This run uses the ASAP7 PDK with modified .lib files. The gates' delay, capacitance and power values were changed, so the results differ from those of the original ASAP7. The other PDK files (.lef, .gds, wire RC) are unchanged.

<file path="config.mk">
export PLATFORM = asap7
export DESIGN_NAME = permute_dump_control
export DESIGN_NICKNAME = d
export VERILOG_FILES = /design/src/rtl/permute_dump_control.sv
export SDC_FILE = /design/constraint.sdc
export NUM_CORES = 1
export LEC_CHECK = 0
export BC_NLDM_LIB_FILES = /design/modified/asap7sc7p5t_AO_RVT_FF_nldm_211120.lib /design/modified/asap7sc7p5t_INVBUF_RVT_FF_nldm_220122.lib /design/modified/asap7sc7p5t_OA_RVT_FF_nldm_211120.lib /design/modified/asap7sc7p5t_SIMPLE_RVT_FF_nldm_211120.lib /design/modified/asap7sc7p5t_SEQ_RVT_FF_nldm_220123.lib
export BUFFER_PORTS_ARGS = -buffer_cell BUFx4_ASAP7_75t_R
export CAP_MARGIN = 20
export CORE_MARGIN = 1.5
export CORE_UTILIZATION = 54
export CORNER = BC
export CTS_CLUSTER_DIAMETER = 50
export DETAILED_ROUTE_END_ITERATION = 7
export MAX_ROUTING_LAYER = M5
export PLACE_DENSITY = 0.93
export SETUP_SLACK_MARGIN = 5.0
export SYNTH_ARGS = -nofsm -noshare
export SYNTH_HDL_FRONTEND = slang
export SYNTH_SLANG_ARGS = --single-unit
</file>
<file path="constraint.sdc">
# times in ps, capacitances in fF
create_clock -name clk -period 180 [get_ports clk]
set_input_delay 0 -clock clk [delete_from_list [all_inputs] [get_ports clk]]
set_output_delay 0 -clock clk [all_outputs]
set_load 1 [all_outputs]
</file>
<file path="src/rtl/permute_dump_control.sv">
// Sequencing FSM for the Keccak permute/dump datapath: absorbs rate blocks,
// runs permutations, then loads and dumps the output buffer with squeezes.
module permute_dump_control #(
    parameter int ROUNDS = 24,
    parameter int W      = 64
) (
    input  logic clk,
    input  logic rst,
    input  logic src_valid,
    input  logic src_last,
    output logic src_ready,
    output logic dout_valid,
    input  logic dout_ready,
    output logic busy,
    output logic done,
    output logic datapath_clear,
    output logic copy_control_regs_en,
    output logic absorb_enable,
    output logic round_en,
    output logic round_count_load,
    output logic output_buffer_we,
    output logic output_buffer_shift_en,
    output logic output_counter_load,
    output logic output_counter_rst,
    input  logic round_done,
    input  logic output_buffer_empty,
    input  logic last_output_block,
    input  logic output_size_reached
);

    typedef enum logic [3:0] {
        S_IDLE,
        S_CLEAR,
        S_ABSORB_FIRST,
        S_PERMUTE,
        S_ABSORB_NEXT,
        S_LOAD_BUF,
        S_DUMP,
        S_SQUEEZE,
        S_DONE
    } state_t;

    state_t state_q, state_d;
    logic   last_q, last_d;

    // Moore outputs are registered from the next state so they line up with state_q.
    logic src_ready_q, src_ready_d;
    logic dout_valid_q, dout_valid_d;
    logic busy_q, busy_d;
    logic done_q, done_d;
    logic datapath_clear_q, datapath_clear_d;
    logic output_counter_rst_q, output_counter_rst_d;
    logic round_count_load_q, round_count_load_d;
    logic output_buffer_we_q, output_buffer_we_d;
    logic output_counter_load_q, output_counter_load_d;

    // Round count and word width live in the datapath; nothing here depends on them.
    logic unused_ok;
    assign unused_ok = &{1'b0, last_output_block, 1'(ROUNDS), 1'(W)};

    always_comb begin
        state_d                = state_q;
        last_d                 = last_q;
        copy_control_regs_en   = 1'b0;
        absorb_enable          = 1'b0;
        round_en               = 1'b0;
        output_buffer_shift_en = 1'b0;
        round_count_load       = round_count_load_q;

        case (state_q)
            S_IDLE: begin
                if (src_valid) state_d = S_CLEAR;
            end
            S_CLEAR: begin
                state_d = S_ABSORB_FIRST;
            end
            S_ABSORB_FIRST: begin
                // Mode registers are copied in the same cycle as the first absorb.
                if (src_valid) begin
                    copy_control_regs_en = 1'b1;
                    absorb_enable        = 1'b1;
                    round_en             = 1'b1;
                    last_d               = src_last;
                    state_d              = S_PERMUTE;
                end
            end
            S_PERMUTE: begin
                round_en = 1'b1;
                if (round_done) begin
                    round_count_load = 1'b1;
                    state_d          = last_q ? S_LOAD_BUF : S_ABSORB_NEXT;
                end
            end
            S_ABSORB_NEXT: begin
                if (src_valid) begin
                    absorb_enable = 1'b1;
                    round_en      = 1'b1;
                    last_d        = src_last;
                    state_d       = S_PERMUTE;
                end
            end
            S_LOAD_BUF: begin
                state_d = S_DUMP;
            end
            S_DUMP: begin
                output_buffer_shift_en = dout_ready;
                if (dout_ready) begin
                    if (output_size_reached)      state_d = S_DONE;
                    else if (output_buffer_empty) state_d = S_SQUEEZE;
                end
            end
            S_SQUEEZE: begin
                round_en = 1'b1;
                if (round_done) begin
                    round_count_load = 1'b1;
                    state_d          = S_LOAD_BUF;
                end
            end
            S_DONE: begin
                state_d = S_IDLE;
            end
            default: begin
                state_d = S_IDLE;
            end
        endcase

        src_ready_d           = (state_d == S_ABSORB_FIRST) || (state_d == S_ABSORB_NEXT);
        dout_valid_d          = (state_d == S_DUMP);
        busy_d                = (state_d != S_IDLE);
        done_d                = (state_d == S_DONE);
        datapath_clear_d      = (state_d == S_CLEAR);
        output_counter_rst_d  = (state_d == S_CLEAR);
        round_count_load_d    = (state_d == S_CLEAR);
        output_buffer_we_d    = (state_d == S_LOAD_BUF);
        output_counter_load_d = (state_d == S_LOAD_BUF);
    end

    always_ff @(posedge clk) begin
        if (rst) begin
            state_q               <= S_IDLE;
            last_q                <= 1'b0;
            src_ready_q           <= 1'b0;
            dout_valid_q          <= 1'b0;
            busy_q                <= 1'b0;
            done_q                <= 1'b0;
            datapath_clear_q      <= 1'b0;
            output_counter_rst_q  <= 1'b0;
            round_count_load_q    <= 1'b0;
            output_buffer_we_q    <= 1'b0;
            output_counter_load_q <= 1'b0;
        end else begin
            state_q               <= state_d;
            last_q                <= last_d;
            src_ready_q           <= src_ready_d;
            dout_valid_q          <= dout_valid_d;
            busy_q                <= busy_d;
            done_q                <= done_d;
            datapath_clear_q      <= datapath_clear_d;
            output_counter_rst_q  <= output_counter_rst_d;
            round_count_load_q    <= round_count_load_d;
            output_buffer_we_q    <= output_buffer_we_d;
            output_counter_load_q <= output_counter_load_d;
        end
    end

    assign src_ready           = src_ready_q;
    assign dout_valid          = dout_valid_q;
    assign busy                = busy_q;
    assign done                = done_q;
    assign datapath_clear      = datapath_clear_q;
    assign output_counter_rst  = output_counter_rst_q;
    assign output_buffer_we    = output_buffer_we_q;
    assign output_counter_load = output_counter_load_q;

endmodule

</file>
<file path="asap7_excerpts/config.mk">
# Excerpt of asap7/config.mk
# The design's config.mk overrides what is set with ?=.
export DONT_USE_CELLS          = *x1p*_ASAP7* *xp*_ASAP7*
export DONT_USE_CELLS          += SDF* ICG*
export MIN_ROUTING_LAYER       ?= M2
export MIN_CLK_ROUTING_LAYER   ?= M4
export MAX_ROUTING_LAYER       ?= M7
</file>
<file path="asap7_excerpts/tech.lef">
# Excerpt of asap7/lef/asap7_tech_1x_201209.lef
LAYER M1
  TYPE ROUTING ;
  DIRECTION VERTICAL ;
  PITCH 0.036 ;
  WIDTH 0.018 ;
END M1
LAYER M2
  TYPE ROUTING ;
  DIRECTION HORIZONTAL ;
  WIDTH 0.018 ;
  PITCH 0.045 0.036 ;
END M2
LAYER M3
  TYPE ROUTING ;
  DIRECTION VERTICAL ;
  PITCH 0.036 ;
  WIDTH 0.018 ;
END M3
LAYER M4
  TYPE ROUTING ;
  DIRECTION HORIZONTAL ;
  PITCH 0.048 ;
  WIDTH 0.024 ;
END M4
LAYER M5
  TYPE ROUTING ;
  DIRECTION VERTICAL ;
  PITCH 0.048 ;
  WIDTH 0.024 ;
END M5
LAYER M6
  TYPE ROUTING ;
  DIRECTION HORIZONTAL ;
  PITCH 0.064 ;
  WIDTH 0.032 ;
END M6
LAYER M7
  TYPE ROUTING ;
  DIRECTION VERTICAL ;
  PITCH 0.064 ;
  WIDTH 0.032 ;
  TYPE ROUTING ;
  DIRECTION VERTICAL ;
END M7
# Excerpt of asap7/lef/asap7sc7p5t_28_R_1x_220121a.lef
SITE asap7sc7p5t
  CLASS CORE ;
  SIZE 0.054 BY 0.270 ;
END asap7sc7p5t
</file>
<file path="asap7_excerpts/setRC.tcl">
# Excerpt of asap7/setRC.tcl
# Resistance in kohm and capacitance in fF, per um of wire. Final timing uses extracted values instead.
set_layer_rc -layer M2 -resistance 4.62311E-02 -capacitance 1.84542E-01
set_layer_rc -layer M3 -resistance 3.63251E-02 -capacitance 1.53955E-01
set_layer_rc -layer M4 -resistance 2.03083E-02 -capacitance 1.89434E-01
set_layer_rc -layer M5 -resistance 1.93005E-02 -capacitance 1.71593E-01
set_layer_rc -layer M6 -resistance 1.18619E-02 -capacitance 1.76146E-01
set_layer_rc -layer M7 -resistance 1.25311E-02 -capacitance 1.47030E-01
set_wire_rc -signal -resistance 3.23151E-02 -capacitance 1.73323E-01
set_wire_rc -clock -resistance 5.13971E-02 -capacitance 1.44549E-01
</file>
<file path="asap7_excerpts/modified/cells.lib">
/* modified .lib: these are not the original PDK's values */
/* Excerpt of the modified library that the flow read. It holds, for a selection of cell families,
   the type with the most instances after synthesis of the first run. Some cells of the worst setup
   path after layout of the first run are included. Delay tables are given for some arcs of that
   path, cut to the rows and columns near its slews and loads. Where several tables fit an arc's
   edges, the slowest sets its delay; tables that set no delay on this path are left out. Further
   tables are examples, with their first few index points only. Units and nominal conditions, the
   same in each file, are given once. Everything else is left out. */
/* /design/modified/asap7sc7p5t_AO_RVT_FF_nldm_211120.lib (modified) */
library (asap7sc7p5t_AO_RVT_FF_nldm_211120) {
  delay_model : table_lookup;
  capacitive_load_unit (1,ff);
  leakage_power_unit : "1pW";
  time_unit : "1ps";
  voltage_unit : "1V";
  nom_voltage : 0.77;
  lu_table_template (delay_template_7x7_x1) {
    variable_1 : input_net_transition;
    variable_2 : total_output_net_capacitance;
  }
  cell (AOI211x1_ASAP7_75t_R) {
    area : 0.17496;
    pin (Y) {
      direction : output;
      function : "(!A1 * !B * !C) + (!A2 * !B * !C)";
      timing () {
        related_pin : "C";
        timing_sense : negative_unate;
        timing_type : combinational;
        when : "(!A1 * A2 * !B)";
        cell_fall (delay_template_7x7_x1) {
          index_1 ("5, 10, 20");
          index_2 ("0.72, 1.44, 2.88, 5.76");
          values ( \
            "4.26221, 5.54822, 8.05025, 12.9275", \
            "5.28616, 6.65808, 9.14278, 14.045", \
            "6.66468, 8.46101, 11.4079, 16.3707" \
          );
        }
      }
    }
    pin (A1) {
      direction : input;
      capacitance : 1.13555;
      rise_capacitance : 1.1248;
      fall_capacitance : 1.13555;
    }
    pin (A2) {
      direction : input;
      capacitance : 1.23628;
      rise_capacitance : 1.21667;
      fall_capacitance : 1.23628;
    }
    pin (B) {
      direction : input;
      capacitance : 1.20909;
      rise_capacitance : 1.18886;
      fall_capacitance : 1.20909;
    }
    pin (C) {
      direction : input;
      capacitance : 1.314;
      rise_capacitance : 1.314;
      fall_capacitance : 1.31196;
    }
  }
  cell (AOI21x1_ASAP7_75t_R) {
    area : 0.11664;
    leakage_power () {
      value : 143.811;
    }
    pin (Y) {
      direction : output;
      function : "(!A1 * !B) + (!A2 * !B)";
    }
    pin (A1) {
      direction : input;
      capacitance : 1.53734;
      rise_capacitance : 1.51687;
      fall_capacitance : 1.53734;
    }
    pin (A2) {
      direction : input;
      capacitance : 1.35131;
      rise_capacitance : 1.35016;
      fall_capacitance : 1.35131;
    }
    pin (B) {
      direction : input;
      capacitance : 1.53961;
      rise_capacitance : 1.53961;
      fall_capacitance : 1.53652;
    }
  }
}
/* /design/modified/asap7sc7p5t_INVBUF_RVT_FF_nldm_220122.lib (modified) */
library (asap7sc7p5t_INVBUF_RVT_FF_nldm_211120) {
  lu_table_template (delay_template_7x7_x1) {
    variable_1 : input_net_transition;
    variable_2 : total_output_net_capacitance;
  }
  power_lut_template (power_template_7x7_x1) {
    variable_1 : input_transition_time;
    variable_2 : total_output_net_capacitance;
  }
  cell (BUFx2_ASAP7_75t_R) {
    area : 0.0729;
    leakage_power () {
      value : 93.9369;
    }
    pin (Y) {
      direction : output;
      function : "A";
      timing () {
        related_pin : "A";
        timing_sense : positive_unate;
        timing_type : combinational;
        cell_rise (delay_template_7x7_x1) {
          index_1 ("5, 10, 20");
          index_2 ("1.44, 2.88");
          values ( \
            "8.08479, 9.54185", \
            "9.05625, 10.5096", \
            "10.7779, 12.2221" \
          );
        }
      }
    }
    pin (A) {
      direction : input;
      capacitance : 0.813629;
      rise_capacitance : 0.813629;
      fall_capacitance : 0.813155;
    }
  }
  cell (INVx1_ASAP7_75t_R) {
    area : 0.04374;
    leakage_power () {
      value : 30.9854;
    }
    pin (Y) {
      direction : output;
      function : "!A";
      internal_power () {
        related_pin : "A";
        rise_power (power_template_7x7_x1) {
          index_1 ("5, 10, 20");
          index_2 ("0.72, 1.44");
          values ( \
            "0.088985, 0.0916463", \
            "0.0856773, 0.087279", \
            "0.0868327, 0.0874585" \
          );
        }
      }
    }
    pin (A) {
      direction : input;
      capacitance : 0.813622;
      rise_capacitance : 0.813577;
      fall_capacitance : 0.813622;
    }
  }
  cell (INVx5_ASAP7_75t_R) {
    area : 0.10206;
    pin (Y) {
      direction : output;
      function : "!A";
      timing () {
        related_pin : "A";
        timing_sense : negative_unate;
        timing_type : combinational;
        cell_rise (delay_template_7x7_x1) {
          index_1 ("40, 80, 160");
          index_2 ("2.88, 5.76");
          values ( \
            "8.32283, 11.1119", \
            "11.2021, 14.8823", \
            "15.4342, 20.4327" \
          );
        }
      }
    }
    pin (A) {
      direction : input;
      capacitance : 3.84182;
      rise_capacitance : 3.84182;
      fall_capacitance : 3.83433;
    }
  }
}
/* /design/modified/asap7sc7p5t_OA_RVT_FF_nldm_211120.lib (modified) */
library (asap7sc7p5t_OA_RVT_FF_nldm_211120) {
  lu_table_template (delay_template_7x7_x1) {
    variable_1 : input_net_transition;
    variable_2 : total_output_net_capacitance;
  }
  cell (OA211x2_ASAP7_75t_R) {
    area : 0.11664;
    leakage_power () {
      value : 149.423;
    }
    pin (Y) {
      direction : output;
      function : "(A1 * B * C) + (A2 * B * C)";
    }
    pin (A1) {
      direction : input;
      capacitance : 0.708927;
      rise_capacitance : 0.702997;
      fall_capacitance : 0.708927;
    }
    pin (A2) {
      direction : input;
      capacitance : 0.747249;
      rise_capacitance : 0.746788;
      fall_capacitance : 0.747249;
    }
    pin (B) {
      direction : input;
      capacitance : 0.572492;
      rise_capacitance : 0.572492;
      fall_capacitance : 0.563681;
    }
    pin (C) {
      direction : input;
      capacitance : 0.585912;
      rise_capacitance : 0.585912;
      fall_capacitance : 0.575276;
    }
  }
  cell (OA21x2_ASAP7_75t_R) {
    area : 0.10206;
    pin (Y) {
      direction : output;
      function : "(A1 * B) + (A2 * B)";
      timing () {
        related_pin : "A2";
        timing_sense : positive_unate;
        timing_type : combinational;
        cell_fall (delay_template_7x7_x1) {
          index_1 ("5, 10, 20");
          index_2 ("1.44, 2.88");
          values ( \
            "12.4992, 14.3381", \
            "13.533, 15.3342", \
            "15.753, 17.5629" \
          );
        }
      }
    }
    pin (A1) {
      direction : input;
      capacitance : 0.810048;
      rise_capacitance : 0.799257;
      fall_capacitance : 0.810048;
    }
    pin (A2) {
      direction : input;
      capacitance : 0.849522;
      rise_capacitance : 0.849522;
      fall_capacitance : 0.849432;
    }
    pin (B) {
      direction : input;
      capacitance : 0.833581;
      rise_capacitance : 0.833581;
      fall_capacitance : 0.82432;
    }
  }
}
/* /design/modified/asap7sc7p5t_SIMPLE_RVT_FF_nldm_211120.lib (modified) */
library (asap7sc7p5t_SIMPLE_RVT_FF_nldm_250407) {
  lu_table_template (delay_template_7x7) {
    variable_1 : input_net_transition;
    variable_2 : total_output_net_capacitance;
  }
  power_lut_template (power_template_7x7) {
    variable_1 : input_transition_time;
    variable_2 : total_output_net_capacitance;
  }
  cell (AND2x2_ASAP7_75t_R) {
    area : 0.08748;
    cell_leakage_power : 118.806;
    leakage_power () {
      value : 118.806;
    }
    pin (Y) {
      direction : output;
      function : "(A * B)";
      internal_power () {
        related_pin : "B";
        rise_power (power_template_7x7) {
          index_1 ("5, 10, 20");
          index_2 ("1.44, 2.88, 5.76");
          values ( \
            "0.34071, 0.352087, 0.363038", \
            "0.335558, 0.345503, 0.357562", \
            "0.329074, 0.335226, 0.348142" \
          );
        }
      }
    }
    pin (A) {
      direction : input;
      capacitance : 0.689943;
      rise_capacitance : 0.689943;
      fall_capacitance : 0.676168;
    }
    pin (B) {
      direction : input;
      capacitance : 0.703953;
      rise_capacitance : 0.70289;
      fall_capacitance : 0.703953;
    }
  }
  cell (AND5x1_ASAP7_75t_R) {
    area : 0.11664;
    pin (Y) {
      direction : output;
      function : "(A * B * C * D * E)";
      timing () {
        related_pin : "B";
        timing_sense : positive_unate;
        timing_type : combinational;
        cell_rise (delay_template_7x7) {
          index_1 ("10, 20");
          index_2 ("5.76, 11.52");
          values ( \
            "26.9616, 37.3103", \
            "28.2567, 38.6141" \
          );
        }
      }
    }
    pin (A) {
      direction : input;
      capacitance : 0.690253;
      rise_capacitance : 0.687975;
      fall_capacitance : 0.690253;
    }
    pin (B) {
      direction : input;
      capacitance : 0.635668;
      rise_capacitance : 0.635668;
      fall_capacitance : 0.623308;
    }
    pin (C) {
      direction : input;
      capacitance : 0.633944;
      rise_capacitance : 0.633944;
      fall_capacitance : 0.620482;
    }
    pin (D) {
      direction : input;
      capacitance : 0.633551;
      rise_capacitance : 0.633551;
      fall_capacitance : 0.619351;
    }
    pin (E) {
      direction : input;
      capacitance : 0.683694;
      rise_capacitance : 0.683694;
      fall_capacitance : 0.668434;
    }
  }
  cell (NAND2x1_ASAP7_75t_R) {
    area : 0.08748;
    cell_leakage_power : 115.376;
    leakage_power () {
      value : 115.376;
    }
    pin (Y) {
      direction : output;
      function : "(!A) + (!B)";
      timing () {
        related_pin : "A";
        timing_sense : negative_unate;
        timing_type : combinational;
        cell_rise (delay_template_7x7) {
          index_1 ("5, 10");
          index_2 ("0.72, 1.44, 2.88");
          values ( \
            "7.21209, 9.0742, 12.6938", \
            "8.7364, 10.6096, 14.2539" \
          );
        }
      }
    }
    pin (A) {
      direction : input;
      capacitance : 1.33794;
      rise_capacitance : 1.33794;
      fall_capacitance : 1.29618;
    }
    pin (B) {
      direction : input;
      capacitance : 1.33988;
      rise_capacitance : 1.33789;
      fall_capacitance : 1.33988;
    }
  }
  cell (NOR3x1_ASAP7_75t_R) {
    area : 0.16038;
    cell_leakage_power : 46.0624;
    leakage_power () {
      value : 46.0624;
    }
    pin (Y) {
      direction : output;
      function : "(!A * !B * !C)";
      timing () {
        related_pin : "A";
        timing_sense : negative_unate;
        timing_type : combinational;
        cell_rise (delay_template_7x7) {
          index_1 ("5, 10");
          index_2 ("0.72, 1.44");
          values ( \
            "4.19142, 5.48101", \
            "5.04269, 6.34956" \
          );
        }
      }
    }
    pin (A) {
      direction : input;
      capacitance : 1.39217;
      rise_capacitance : 1.39217;
      fall_capacitance : 1.3876;
    }
    pin (B) {
      direction : input;
      capacitance : 1.3546;
      rise_capacitance : 1.3068;
      fall_capacitance : 1.3546;
    }
    pin (C) {
      direction : input;
      capacitance : 1.31648;
      rise_capacitance : 1.26349;
      fall_capacitance : 1.31648;
    }
  }
  cell (OR2x4_ASAP7_75t_R) {
    area : 0.11664;
    cell_leakage_power : 266.526;
    leakage_power () {
      value : 266.526;
    }
    pin (Y) {
      direction : output;
      function : "(A) + (B)";
      timing () {
        related_pin : "A";
        timing_sense : positive_unate;
        timing_type : combinational;
        cell_rise (delay_template_7x7) {
          index_1 ("5, 10");
          index_2 ("2.88, 5.76, 11.52");
          values ( \
            "13.8636, 15.7995, 19.0686", \
            "15.0034, 16.9412, 20.2057" \
          );
        }
      }
    }
    pin (A) {
      direction : input;
      capacitance : 0.71054;
      rise_capacitance : 0.695372;
      fall_capacitance : 0.71054;
    }
    pin (B) {
      direction : input;
      capacitance : 0.709185;
      rise_capacitance : 0.709185;
      fall_capacitance : 0.708472;
    }
  }
  cell (XOR2x2_ASAP7_75t_R) {
    area : 0.16038;
    cell_leakage_power : 212.922;
    leakage_power () {
      value : 212.922;
    }
    pin (Y) {
      direction : output;
      function : "(A * !B) + (!A * B)";
      timing () {
        related_pin : "A";
        timing_sense : non_unate;
        timing_type : combinational;
        cell_rise (delay_template_7x7) {
          index_1 ("5, 10, 20");
          index_2 ("1.44, 2.88");
          values ( \
            "18.0726, 20.0952", \
            "19.2206, 21.2465", \
            "21.2171, 23.2447" \
          );
        }
      }
    }
    pin (A) {
      direction : input;
      capacitance : 1.41407;
      rise_capacitance : 1.30458;
      fall_capacitance : 1.41407;
    }
    pin (B) {
      direction : input;
      capacitance : 1.53607;
      rise_capacitance : 1.53607;
      fall_capacitance : 1.52678;
    }
  }
}
/* /design/modified/asap7sc7p5t_SEQ_RVT_FF_nldm_220123.lib (modified) */
library (asap7sc7p5t_SEQ_RVT_FF_nldm_220123) {
  lu_table_template (delay_template_7x7) {
    variable_1 : input_net_transition;
    variable_2 : total_output_net_capacitance;
  }
  power_lut_template (passive_power_template_7x1) {
    variable_1 : input_transition_time;
  }
  cell (DFFHQNx1_ASAP7_75t_R) {
    area : 0.2916;
    leakage_power () {
      value : 254.68;
    }
    pin (QN) {
      direction : output;
      function : "IQN";
      timing () {
        related_pin : "CLK";
        timing_sense : non_unate;
        timing_type : rising_edge;
        cell_fall (delay_template_7x7) {
          index_1 ("5, 10");
          index_2 ("11.52, 23.04");
          values ( \
            "39.1219, 55.4763", \
            "40.0301, 56.3944" \
          );
        }
      }
    }
    pin (CLK) {
      direction : input;
      capacitance : 0.53767;
      rise_capacitance : 0.532972;
      fall_capacitance : 0.53767;
      internal_power () {
        when : "(!D * !QN)";
        fall_power (passive_power_template_7x1) {
          index_1 ("5, 10, 20");
          values ( \
            "0.437963, 0.434428, 0.431281" \
          );
        }
      }
    }
    pin (D) {
      direction : input;
      capacitance : 0.639991;
      rise_capacitance : 0.639991;
      fall_capacitance : 0.637834;
    }
    ff (IQN,IQNN) {
      clocked_on : "CLK";
      next_state : "!D";
    }
  }
}
</file>
(results with the modified .lib)
# The excerpt's cells in the synthesized netlist of the first run
# synth_cell_usage
lib_cell,count,total_area_um2
DFFHQNx1,10,2.916
INVx1,8,0.350
AND2x2,6,0.525
AOI21x1,3,0.350
NAND2x1,3,0.262
AND5x1,2,0.233
OA211x2,2,0.233
OA21x2,2,0.204
BUFx2,2,0.146
AOI211x1,1,0.175
NOR3x1,1,0.160
XOR2x2,1,0.160
OR2x4,1,0.117
INVx5,1,0.102
other types (20),26,3.353
total,69,9.287

# Cell delays on the worst setup path of the routed design of the first run
# With extracted wires. A load is pins plus wire; the timer also models wire resistance, so a delay can differ from the table's value at that load.
# layout_launch
path_kind,register to register
launch_clock_arrival_ps,19.0
# layout_arcs
lib_cell,arc,edge_in_out,input_wire_delay_ps,input_transition_ps,output_load_fF,cell_delay_ps
DFFHQNx1,CLK->QN,rise->fall,0.0,9.7,13.88,42.0
INVx5,A->Y,fall->rise,2.8,49.9,5.59,11.5
AND5x1,B->Y,rise->rise,0.7,15.2,2.79,22.2
AOI211x1,C->Y,rise->fall,0.3,16.0,2.10,8.9
OA211x2,B->Y,fall->fall,0.1,20.6,1.00,21.9
OA21x2,A2->Y,fall->fall,0.1,7.4,0.75,12.1
# layout_capture
t_arrival_ps,141.7
t_required_ps,196.3
setup_slack_ps,54.6

(results with the modified .lib)
==> impl_results.rst, run 1 <==
.. list-table::
   :header-rows: 1

   * - Metric
     - Value
   * - Count of input and output buffers
     - 20
   * - HPWL after DPL
     - approximately 150 µm
   * - Kind of path behind the tightest hold check
     - in2reg
   * - WP data arrival
     - around 140 ps
   * - Area enclosed by the die boundary
     - 51.1 µm²
   * - Via count of the first global-routing pass
     - 671
   * - Number of buffer and inverter instances along the worst setup path
     - 1
   * - Sequential fraction of the synthesis area
     - a little under a third
   * - Library cell occupying the most area in the post-synthesis netlist
     - DFFHQNx1_ASAP7_75t_R
   * - Proportion of netlist area held by the largest area contributor
     - between 30% and 40%
   * - Number of setup buffers added after CTS
     - 0
   * - Dominant cells by area after synthesis
     - DFFHQNx1_ASAP7_75t_R 31%, AND2x2_ASAP7_75t_R 5.7%, AND3x1_ASAP7_75t_R 4.7%, AOI21x1_ASAP7_75t_R 3.8%, INVx1_ASAP7_75t_R 3.8%
   * - DRT Pass-1 Iters
     - 4
   * - Buffer depth of the longest clock path
     - 2
   * - Fraction of layout instances using a drive strength above 1
     - between 50% and 60%
   * - Detailed-routed wire length on M3
     - between 70 and 80 µm
   * - FF+latch count, synth
     - 10
   * - Most instantiated flip-flop cell in the synthesis netlist
     - DFFHQNx1_ASAP7_75t_R
   * - Max Clk Rate
     - roughly 8000 MHz
   * - Total Neg Setup Slack
     - 0 ps
   * - Number of synthesis warnings
     - 1
   * - Number of I/O pins
     - 22
   * - Overall routing resource usage
     - under 10%
   * - Count leader, synth
     - DFFHQNx1_ASAP7_75t_R
   * - Count of H-tree levels built during CTS
     - 1
   * - Pin count of the biggest net entering global routing
     - 14
   * - Slew at the pin closest to its max-slew limit
     - roughly 57 ps
   * - Post-Synthesis Net Count
     - just under 80
   * - Avg Cell Area, Syn
     - 0.135 µm²
   * - Vias
     - between 600 and 700
   * - Unrepaired setup endpoints after global routing
     - false
   * - Clk sinks
     - 10
   * - Final hold violation count
     - 0
   * - List of cells traversed by the critical path
     - INVx5 -> AND5x1 -> AOI211x1 -> OA211x2 -> OA21x2
   * - Instance area at placement
     - 11.6 µm²
   * - CORE AREA
     - between 15 and 20 µm²
   * - Drt total wl
     - between 150 and 200 µm
   * - Final worst-path cycle share
     - a little over two thirds
   * - Cell family with most CP delay
     - compound AO/OA/AOI/OAI gates
   * - Remaining number of nets flagged by the antenna check after routing
     - 0
   * - Power share of the sequential group
     - between 30% and 40%
   * - Effective utilization at floorplan
     - between 50% and 60%
   * - Routed WL per cell
     - around 1.5 µm
   * - Power dissipated by switching net loads
     - 0.0667 mW
   * - Synthesized-area fraction occupied by xor and xnor cells
     - roughly 1.7%
   * - Post-route cell area
     - 12.0 µm²
   * - Antenna Cells
     - 0
   * - Synth cell count leaders
     - 10 x DFFHQNx1_ASAP7_75t_R, 8 x INVx1_ASAP7_75t_R, 6 x AND2x2_ASAP7_75t_R
   * - Highest-delay cell along the critical path
     - DFFHQNx1_ASAP7_75t_R
   * - Internal Pwr Total
     - 0.104 mW
   * - Via-to-Cell Ratio
     - a little under 6
   * - Synthesized-area fraction occupied by and/or/nand/nor cells
     - between 20% and 30%
   * - DRC violation count after routing
     - 0
   * - CTS tree
     - built
   * - Layout fillers
     - ~80
   * - Detailed-routing wirelength on M2
     - between 70 and 80 µm
   * - M4 Wirelength
     - 13 µm
   * - Switch share
     - between 30 and 40%
   * - Worst clock skew
     - approximately 1.2 ps
   * - Share of synthesized registers carrying an async set or reset
     - 0%
   * - GRT overflow
     - 0
   * - Number of instances in the synthesized netlist
     - around 70
   * - Net count, final
     - roughly 100
   * - Fraction of the mapped netlist area in compound gates
     - approximately a quarter
   * - Headroom to the max-slew limit
     - between 80% and 90%
   * - Number of distinct standard cells referenced by the synthesized netlist
     - 34
   * - Largest voltage drop on the vdd net
     - between 3 and 4 mV
   * - # Max-Cap Violations
     - 0
   * - Leakage power summed over all cells
     - between 10 and 15 nW
   * - Wire length of the first global-routing pass
     - approximately 290 µm
   * - Area delta synth->final
     - 29.7%
   * - Final weighted congestion in routability-driven placement
     - about 0.53
   * - Power density over the cells
     - between 10,000 and 15,000 nW/µm²
   * - Height of the die
     - roughly 7.1 µm
   * - Adder-cell area share of the yosys netlist
     - 0%
   * - Clock transition at the register clock pins on the worst setup and hold paths after CTS
     - approximately 10 ps
   * - Combinational family with the most area after synthesis
     - simple AND/OR/NAND/NOR gates
   * - WP data required
     - 196 ps
   * - Critical-path maximum fanout
     - 10
   * - Max Transition Viols Final
     - 0
   * - CTS buffer count
     - 3
   * - Cell at the root of the clock tree
     - BUFx2_ASAP7_75t_R
   * - Logic gate share of total power
     - between 20% and 30%
   * - Worst reg2reg setup slack
     - 55 ps
   * - Final setup violation count
     - 0
   * - Clock share of power
     - between 30% and 40%
   * - Category of the worst setup path capture point
     - flop
   * - Run status
     - complete, no violations
   * - Post-CTS sizing
     - 0
   * - Hold-fix buffers at CTS
     - 2
   * - Floorplan row count
     - 14
   * - Source-to-sink clock delay at the later pin of the worst-skew pair
     - 19 ps
   * - CP max stage delay
     - roughly 42 ps
   * - Fin crit period
     - 125 ps
   * - Type of element launching the critical path
     - flop
   * - Critical path start-end classification
     - reg2reg
   * - Area of the mapped netlist
     - around 9.3 µm²
   * - Horizontal extent of the die
     - ~7.1 µm
   * - Initial detailed-routing violation count
     - 12
[through the flow]
step | power [mW] | cells | utilization (%) | hold WS (ps) | worst slack, ps
after detailed placement | 0.110 | 113 | 74.5 | 13.6 | 57.0
after floorplan | 0.0945 | 69 | - | 0.0228 | 65.1
after CTS | 0.171 | 119 | 77.6 | 0.728 | 55.9
after global placement | 0.110 | 113 | 74.5 | 13.4 | 58.9
after global routing | 0.177 | 119 | 77.6 | 0.693 | 51.5
final | 0.171 | 119 | 77.6 | 0.698 | 54.6
[layout make-up]
class / count / area, µm² / area share, %
clock buffers: 4 / 0.335 / 2.78
inverters: 11 / 0.598 / 4.96
multi-input cells: 44 / 5.19 / 43.1
well taps: 28 / 0.816 / 6.78
flip-flops and latches: 10 / 2.92 / 24.2
repair buffers: 22 / 2.19 / 18.2
[per-layer routing]
| layer | share of wire [%] | vias up | track usage, % |
|---|---|---|---|
| M7 | 0 | - | - |
| M6 | 0 | 0 | - |
| M5 | 5.6 | 0 | 2.43 |
| M4 | 7.3 | 11 | 2.06 |
| M3 | 43 | 43 | 8.45 |
| M2 | 43 | 357 | 9.50 |
| M1 | - | 287 | - |
[placed cells by master, fill, tap and decap left out, types with 2 or more instances in the layout]
cell type,synthesis,layout
BUFx4_ASAP7_75t_R,0,20
DFFHQNx1_ASAP7_75t_R,10,10
INVx1_ASAP7_75t_R,8,8
AND2x2_ASAP7_75t_R,6,6
AND3x1_ASAP7_75t_R,5,5
BUFx2_ASAP7_75t_R,2,5
AO21x1_ASAP7_75t_R,3,3
NAND2x1_ASAP7_75t_R,3,3
AOI21x1_ASAP7_75t_R,3,3
AND5x1_ASAP7_75t_R,2,2
OA211x2_ASAP7_75t_R,2,2
OA21x2_ASAP7_75t_R,2,2
[power by group through the flow]
stage	clock, mW	combinational (mW)	sequential, mW
2_1_floorplan	0	0.0342	0.0604
3_3_place_gp	0	0.0471	0.0625
3_5_place_dp	0	0.0478	0.0627
4_1_cts	0.0608	0.0487	0.0614
5_1_grt	0.0650	0.0507	0.0616
6_report	0.0612	0.0484	0.0614
[worst register-to-register path, delay by kind of cell (launching register included)]
family	cells	stage delay [ps]
DFF	1	42
and+or+nand+nor	1	23
buffers and inverters	1	14
AOI/OAI and AO/OA	3	44
[state kept, by name, summed over array words and instances, names as in the netlist]
name / flops
busy: 1
done: 1
dout_valid: 1
last_q: 1
output_counter_load: 1
round_count_load_q: 1
src_ready: 1
state_q: 3
[logic make-up after synthesis]
family	Yosys count
DFF	10
xor gates and xnor gates	1
and+or+nand+nor	25
buffers and inverters	15
AOI/OAI and AO/OA	18
[worst paths after layout]
check / from / endpoint / cells after the start
min reg2reg: state_q[1]$_SDFF_PP0_ / round_count_load_q$_SDFF_PP0_ / 1
max reg2reg: state_q[0]$_SDFF_PP0_ / src_ready$_SDFF_PP0_ / 5
min: output_size_reached / done$_SDFF_PP0_ / 3
max: state_q[0]$_SDFF_PP0_ / src_ready$_SDFF_PP0_ / 5
Power figures use the tool's default switching activity.
==> run 2, diff against run 1 <==
--- a/config.mk
+++ b/config.mk
@@ -9,12 +9,12 @@
 export BUFFER_PORTS_ARGS = -buffer_cell BUFx4_ASAP7_75t_R
 export CAP_MARGIN = 20
 export CORE_MARGIN = 1.5
-export CORE_UTILIZATION = 54
+export CORE_UTILIZATION = 45
 export CORNER = BC
 export CTS_CLUSTER_DIAMETER = 50
 export DETAILED_ROUTE_END_ITERATION = 7
 export MAX_ROUTING_LAYER = M5
-export PLACE_DENSITY = 0.93
+export PLACE_DENSITY = 0.85
 export SETUP_SLACK_MARGIN = 5.0
 export SYNTH_ARGS = -nofsm -noshare
 export SYNTH_HDL_FRONTEND = slang
==> constraint.sdc (replaced) <==
# times in ps, capacitances in fF
create_clock -name clk -period 114 [get_ports clk]
set_input_delay 0 -clock clk [delete_from_list [all_inputs] [get_ports clk]]
set_output_delay 0 -clock clk [all_outputs]
set_load 1 [all_outputs]
(results with the modified .lib)
==> impl_results.rst, run 2 (synthesis results as in run 1) <==
.. list-table::
   :header-rows: 1

   * - Metric
     - Value
   * - Via-to-Cell Ratio
     - 5.48 (was 5.87)
   * - Max reg flops
     - 3 (unchanged)
   * - Count of input and output buffers
     - 20 (unchanged)
   * - Remaining number of nets flagged by the antenna check after routing
     - 0 (unchanged)
   * - Commonest cells after routing, fill and taps aside
     - 20 x BUFx4_ASAP7_75t_R, 9 x INVx1_ASAP7_75t_R, 7 x DFFHQNx1_ASAP7_75t_R (was 20 x BUFx4_ASAP7_75t_R, 10 x DFFHQNx1_ASAP7_75t_R, 8 x INVx1_ASAP7_75t_R, 6 x AND2x2_ASAP7_75t_R)
   * - Area enclosed by the die boundary
     - 56.9 µm² (was 51.1 µm²)
   * - Detailed-routing wirelength on M2
     - 75 µm (was 77 µm)
   * - Internal Pwr Total
     - 0.154 mW (was 0.104 mW)
   * - Kind of path behind the tightest hold check
     - in2reg (unchanged)
   * - Most frequent standard cell in the layout excluding fill and tap cells
     - BUFx4_ASAP7_75t_R (unchanged)
   * - Final weighted congestion in routability-driven placement
     - 0.528 (was 0.534)
   * - GRT overflow
     - 0 (unchanged)
   * - Fin crit period
     - 114 ps (was 125 ps)
   * - WP data arrival
     - 129 ps (was 142 ps)
   * - Cell at the root of the clock tree
     - BUFx2_ASAP7_75t_R (unchanged)
   * - CTS tree
     - built (unchanged)
   * - Area taken by multi-input logic gates
     - 5.61 µm² (was 5.19 µm²)
   * - Wire length of the first global-routing pass
     - 322 µm (was 290 µm)
   * - Worst Hold Endpoint
     - last_q$_SDFFE_PP0P_ (was done$_SDFF_PP0_)
   * - Max Transition Viols Final
     - 0 (unchanged)
   * - Reg2reg path depth
     - 4 (was 5)
   * - M4 Wirelength
     - 9 µm (was 13 µm)
   * - Reg area
     - 2.96 µm² (was 2.92 µm²)
   * - Cell family with most CP delay
     - compound AO/OA/AOI/OAI gates (unchanged)
   * - Floorplan row count
     - 16 (was 14)
   * - Count of H-tree levels built during CTS
     - 1 (unchanged)
   * - Area delta synth->final
     - 43.0% (was 29.7%)
   * - Clock share of power
     - 29.4% (was 35.8%)
   * - Top reg by flops
     - state_q (unchanged)
   * - Category of the worst setup path capture point
     - flop (unchanged)
   * - Pin count of the biggest net entering global routing
     - 11 (was 14)
   * - Critical path start-end classification
     - reg2reg (unchanged)
   * - Final hold violation count
     - 0 (unchanged)
   * - Horizontal extent of the die
     - 7.54 µm (was 7.15 µm)
   * - Cells after DPL
     - 121 (was 113)
   * - DRT Pass-1 Iters
     - 3 (was 4)
   * - Buffer depth of the longest clock path
     - 2 (unchanged)
   * - Final worst-path cycle share
     - 99.9% (was 69.7%)
   * - M2 global-route usage
     - 8.68% (was 9.50%)
   * - CP max stage delay
     - 34 ps (was 42 ps)
   * - Power density over the cells
     - 19,700 nW/µm² (was 14,200 nW/µm²)
   * - Leakage power summed over all cells
     - 12.2 nW (was 10.7 nW)
   * - Unrepaired setup endpoints after global routing
     - true (was false)
   * - Power share of the sequential group
     - 35.8% (was 35.9%)
   * - Start of the worst register-to-register path
     - state_q[1]$_SDFF_PP0_ (was state_q[0]$_SDFF_PP0_)
   * - HPWL after DPL
     - 156 µm (was 145 µm)
   * - Highest-delay cell along the critical path
     - DFFHQNx2_ASAP7_75t_R (was DFFHQNx1_ASAP7_75t_R)
   * - Type of element launching the critical path
     - flop (unchanged)
   * - Net count, final
     - 108 (was 101)
   * - M3 capacity usage during global routing
     - 8.65% (was 8.45%)
   * - Run status
     - complete, no violations (unchanged)
   * - WP data required
     - 129 ps (was 196 ps)
   * - Post-route non-filler standard cell count
     - 130 (was 119)
   * - Antenna Cells
     - 0 (unchanged)
   * - Height of the die
     - 7.54 µm (was 7.15 µm)
   * - Vias
     - 713 (was 698)
   * - Initial detailed-routing violation count
     - 34 (was 12)
   * - Number of buffer and inverter instances along the worst setup path
     - 0 (was 1)
   * - Worst reg2reg setup slack
     - 0.1 ps (was 55 ps)
   * - M4 Resource Use GR
     - 1.15% (was 2.06%)
   * - Logic gate share of total power
     - 34.8% (was 28.3%)
   * - Switch share
     - 41.2% (was 39.0%)
   * - CORE AREA
     - 19.4 µm² (was 15.5 µm²)
   * - Fraction of layout instances using a drive strength above 1
     - 63.3% (was 54.9%)
   * - Max Clk Rate
     - 8780 MHz (was 7980 MHz)
   * - Layer carrying the most global-route usage
     - M2 (unchanged)
   * - Final Power
     - 0.261 mW (was 0.171 mW)
   * - Headroom to the max-slew limit
     - 89.2% (was 82.2%)
   * - Reg-to-reg critical path endpoint
     - busy$_SDFF_PP0_ (was src_ready$_SDFF_PP0_)
   * - List of cells traversed by the critical path
     - XOR2x2 -> AO32x2 -> OR4x1 -> AO21x2 (was INVx5 -> AND5x1 -> AOI211x1 -> OA211x2 -> OA21x2)
   * - Drt total wl
     - 191 µm (was 178 µm)
   * - Number of I/O pins
     - 22 (unchanged)
   * - Critical-path maximum fanout
     - 6 (was 10)
   * - Clock transition at the register clock pins on the worst setup and hold paths after CTS
     - 10 ps (about the same)
   * - Via count of the first global-routing pass
     - 711 (was 671)
   * - # Max-Cap Violations
     - 0 (unchanged)
   * - CTS buffer count
     - 3 (unchanged)
   * - Effective utilization at floorplan
     - 48.0% (was 59.9%)
   * - Launch point of the worst hold path
     - src_last (was output_size_reached)
   * - Detailed-routed wire length on M3
     - 94 µm (was 77 µm)
   * - DRC violation count after routing
     - 0 (unchanged)
   * - Number of cells on the worst hold path
     - 3 (unchanged)
   * - Final setup violation count
     - 0 (unchanged)
   * - Overall routing resource usage
     - 5.66% (was 5.96%)
   * - Source-to-sink clock delay at the later pin of the worst-skew pair
     - 19 ps (about the same)
   * - Largest voltage drop on the vdd net
     - 6.18 mV (was 3.26 mV)
   * - Power dissipated by switching net loads
     - 0.108 mW (was 0.0667 mW)
   * - Worst clock skew
     - 1.67 ps (was 1.24 ps)
   * - Slew at the pin closest to its max-slew limit
     - 34.6 ps (was 56.9 ps)
   * - Routed WL per cell
     - 1.47 µm (was 1.50 µm)
   * - Layout fillers
     - 104 (was 79)
   * - Clk sinks
     - 10 (unchanged)
[run 2: worst register-to-register path, stage delays in order (launching register included)]
cell	delay (ps)
DFFHQNx2_ASAP7_75t_R	34
XOR2x2_ASAP7_75t_R	21
AO32x2_ASAP7_75t_R	24
OR4x1_ASAP7_75t_R	20
AO21x2_ASAP7_75t_R	12
[run 2: how the worst max path moves through the flow]
stage	from	to	slack [ps]	cells after the start
6_report	state_q[1]$_SDFF_PP0_	busy$_SDFF_PP0_	0.1	4
5_1_grt	state_q[1]$_SDFF_PP0_	src_ready$_SDFF_PP0_	-3	6
4_1_cts	state_q[1]$_SDFF_PP0_	src_ready$_SDFF_PP0_	-0.06	5
3_5_place_dp	state_q[1]$_SDFF_PP0_	src_ready$_SDFF_PP0_	1	5
3_3_place_gp	state_q[1]$_SDFF_PP0_	src_ready$_SDFF_PP0_	2	5
2_1_floorplan	state_q[1]$_SDFF_PP0_	src_ready$_SDFF_PP0_	3	5
[run 2: cell type report]
| cell class | instances | share of cell area [%] |
|---|---|---|
| Sequential cell | 10 | 22.3 |
| Clock buffer | 3 | 1.65 |
| Clock inverter | 1 | 0.329 |
| Tap cell | 32 | 7.03 |
| Multi-Input combinational cell | 44 | 42.3 |
| Inverter | 11 | 4.50 |
| Timing Repair Buffer | 29 | 22.0 |
[run 2: routing by layer]
layer	part of all wire [%]	vias up
M5	5.8	0
M2	39	371
M3	49	29
M7	0	-
M4	4.7	12
M1	-	301
M6	0	0
[run 2: power by group through the flow]
stage | logic [mW] | registers [mW] | clock network [mW]
floorplan | 0.0542 | 0.0956 | 0
global placement | 0.0824 | 0.0955 | 0
detailed placement | 0.0835 | 0.0956 | 0
CTS | 0.0868 | 0.0937 | 0.0769
global route | 0.0954 | 0.0939 | 0.0817
finish | 0.0910 | 0.0936 | 0.0768
[run 2: timing repair]
action / in CTS / in global routing
hold endpoints to repair: 2 / 0
pin swaps: 5 / 2
gates resized for setup: 3 / 3
setup buffers: 1 / 2
hold buffers: 2 / 0
endpoints found under the setup margin: 3 / 6
[run 2: metrics by stage]
stage / setup slack, ps / hold slack (ps) / utilization, % / instance area [µm²] / setup TNS (ps)
after detailed placement: 1.31 / 13.9 / 62.7 / 12.1 / 0
after global placement: 1.89 / 13.6 / 62.7 / 12.1 / 0
after floorplan: 3.46 / 0.0228 / - / 9.33 / 0
final: 0.102 / 1.77 / 68.6 / 13.3 / 0
after global routing: -2.76 / 1.42 / 68.6 / 13.3 / -5.16
after CTS: -0.0566 / 1.54 / 65.6 / 12.7 / -0.0566
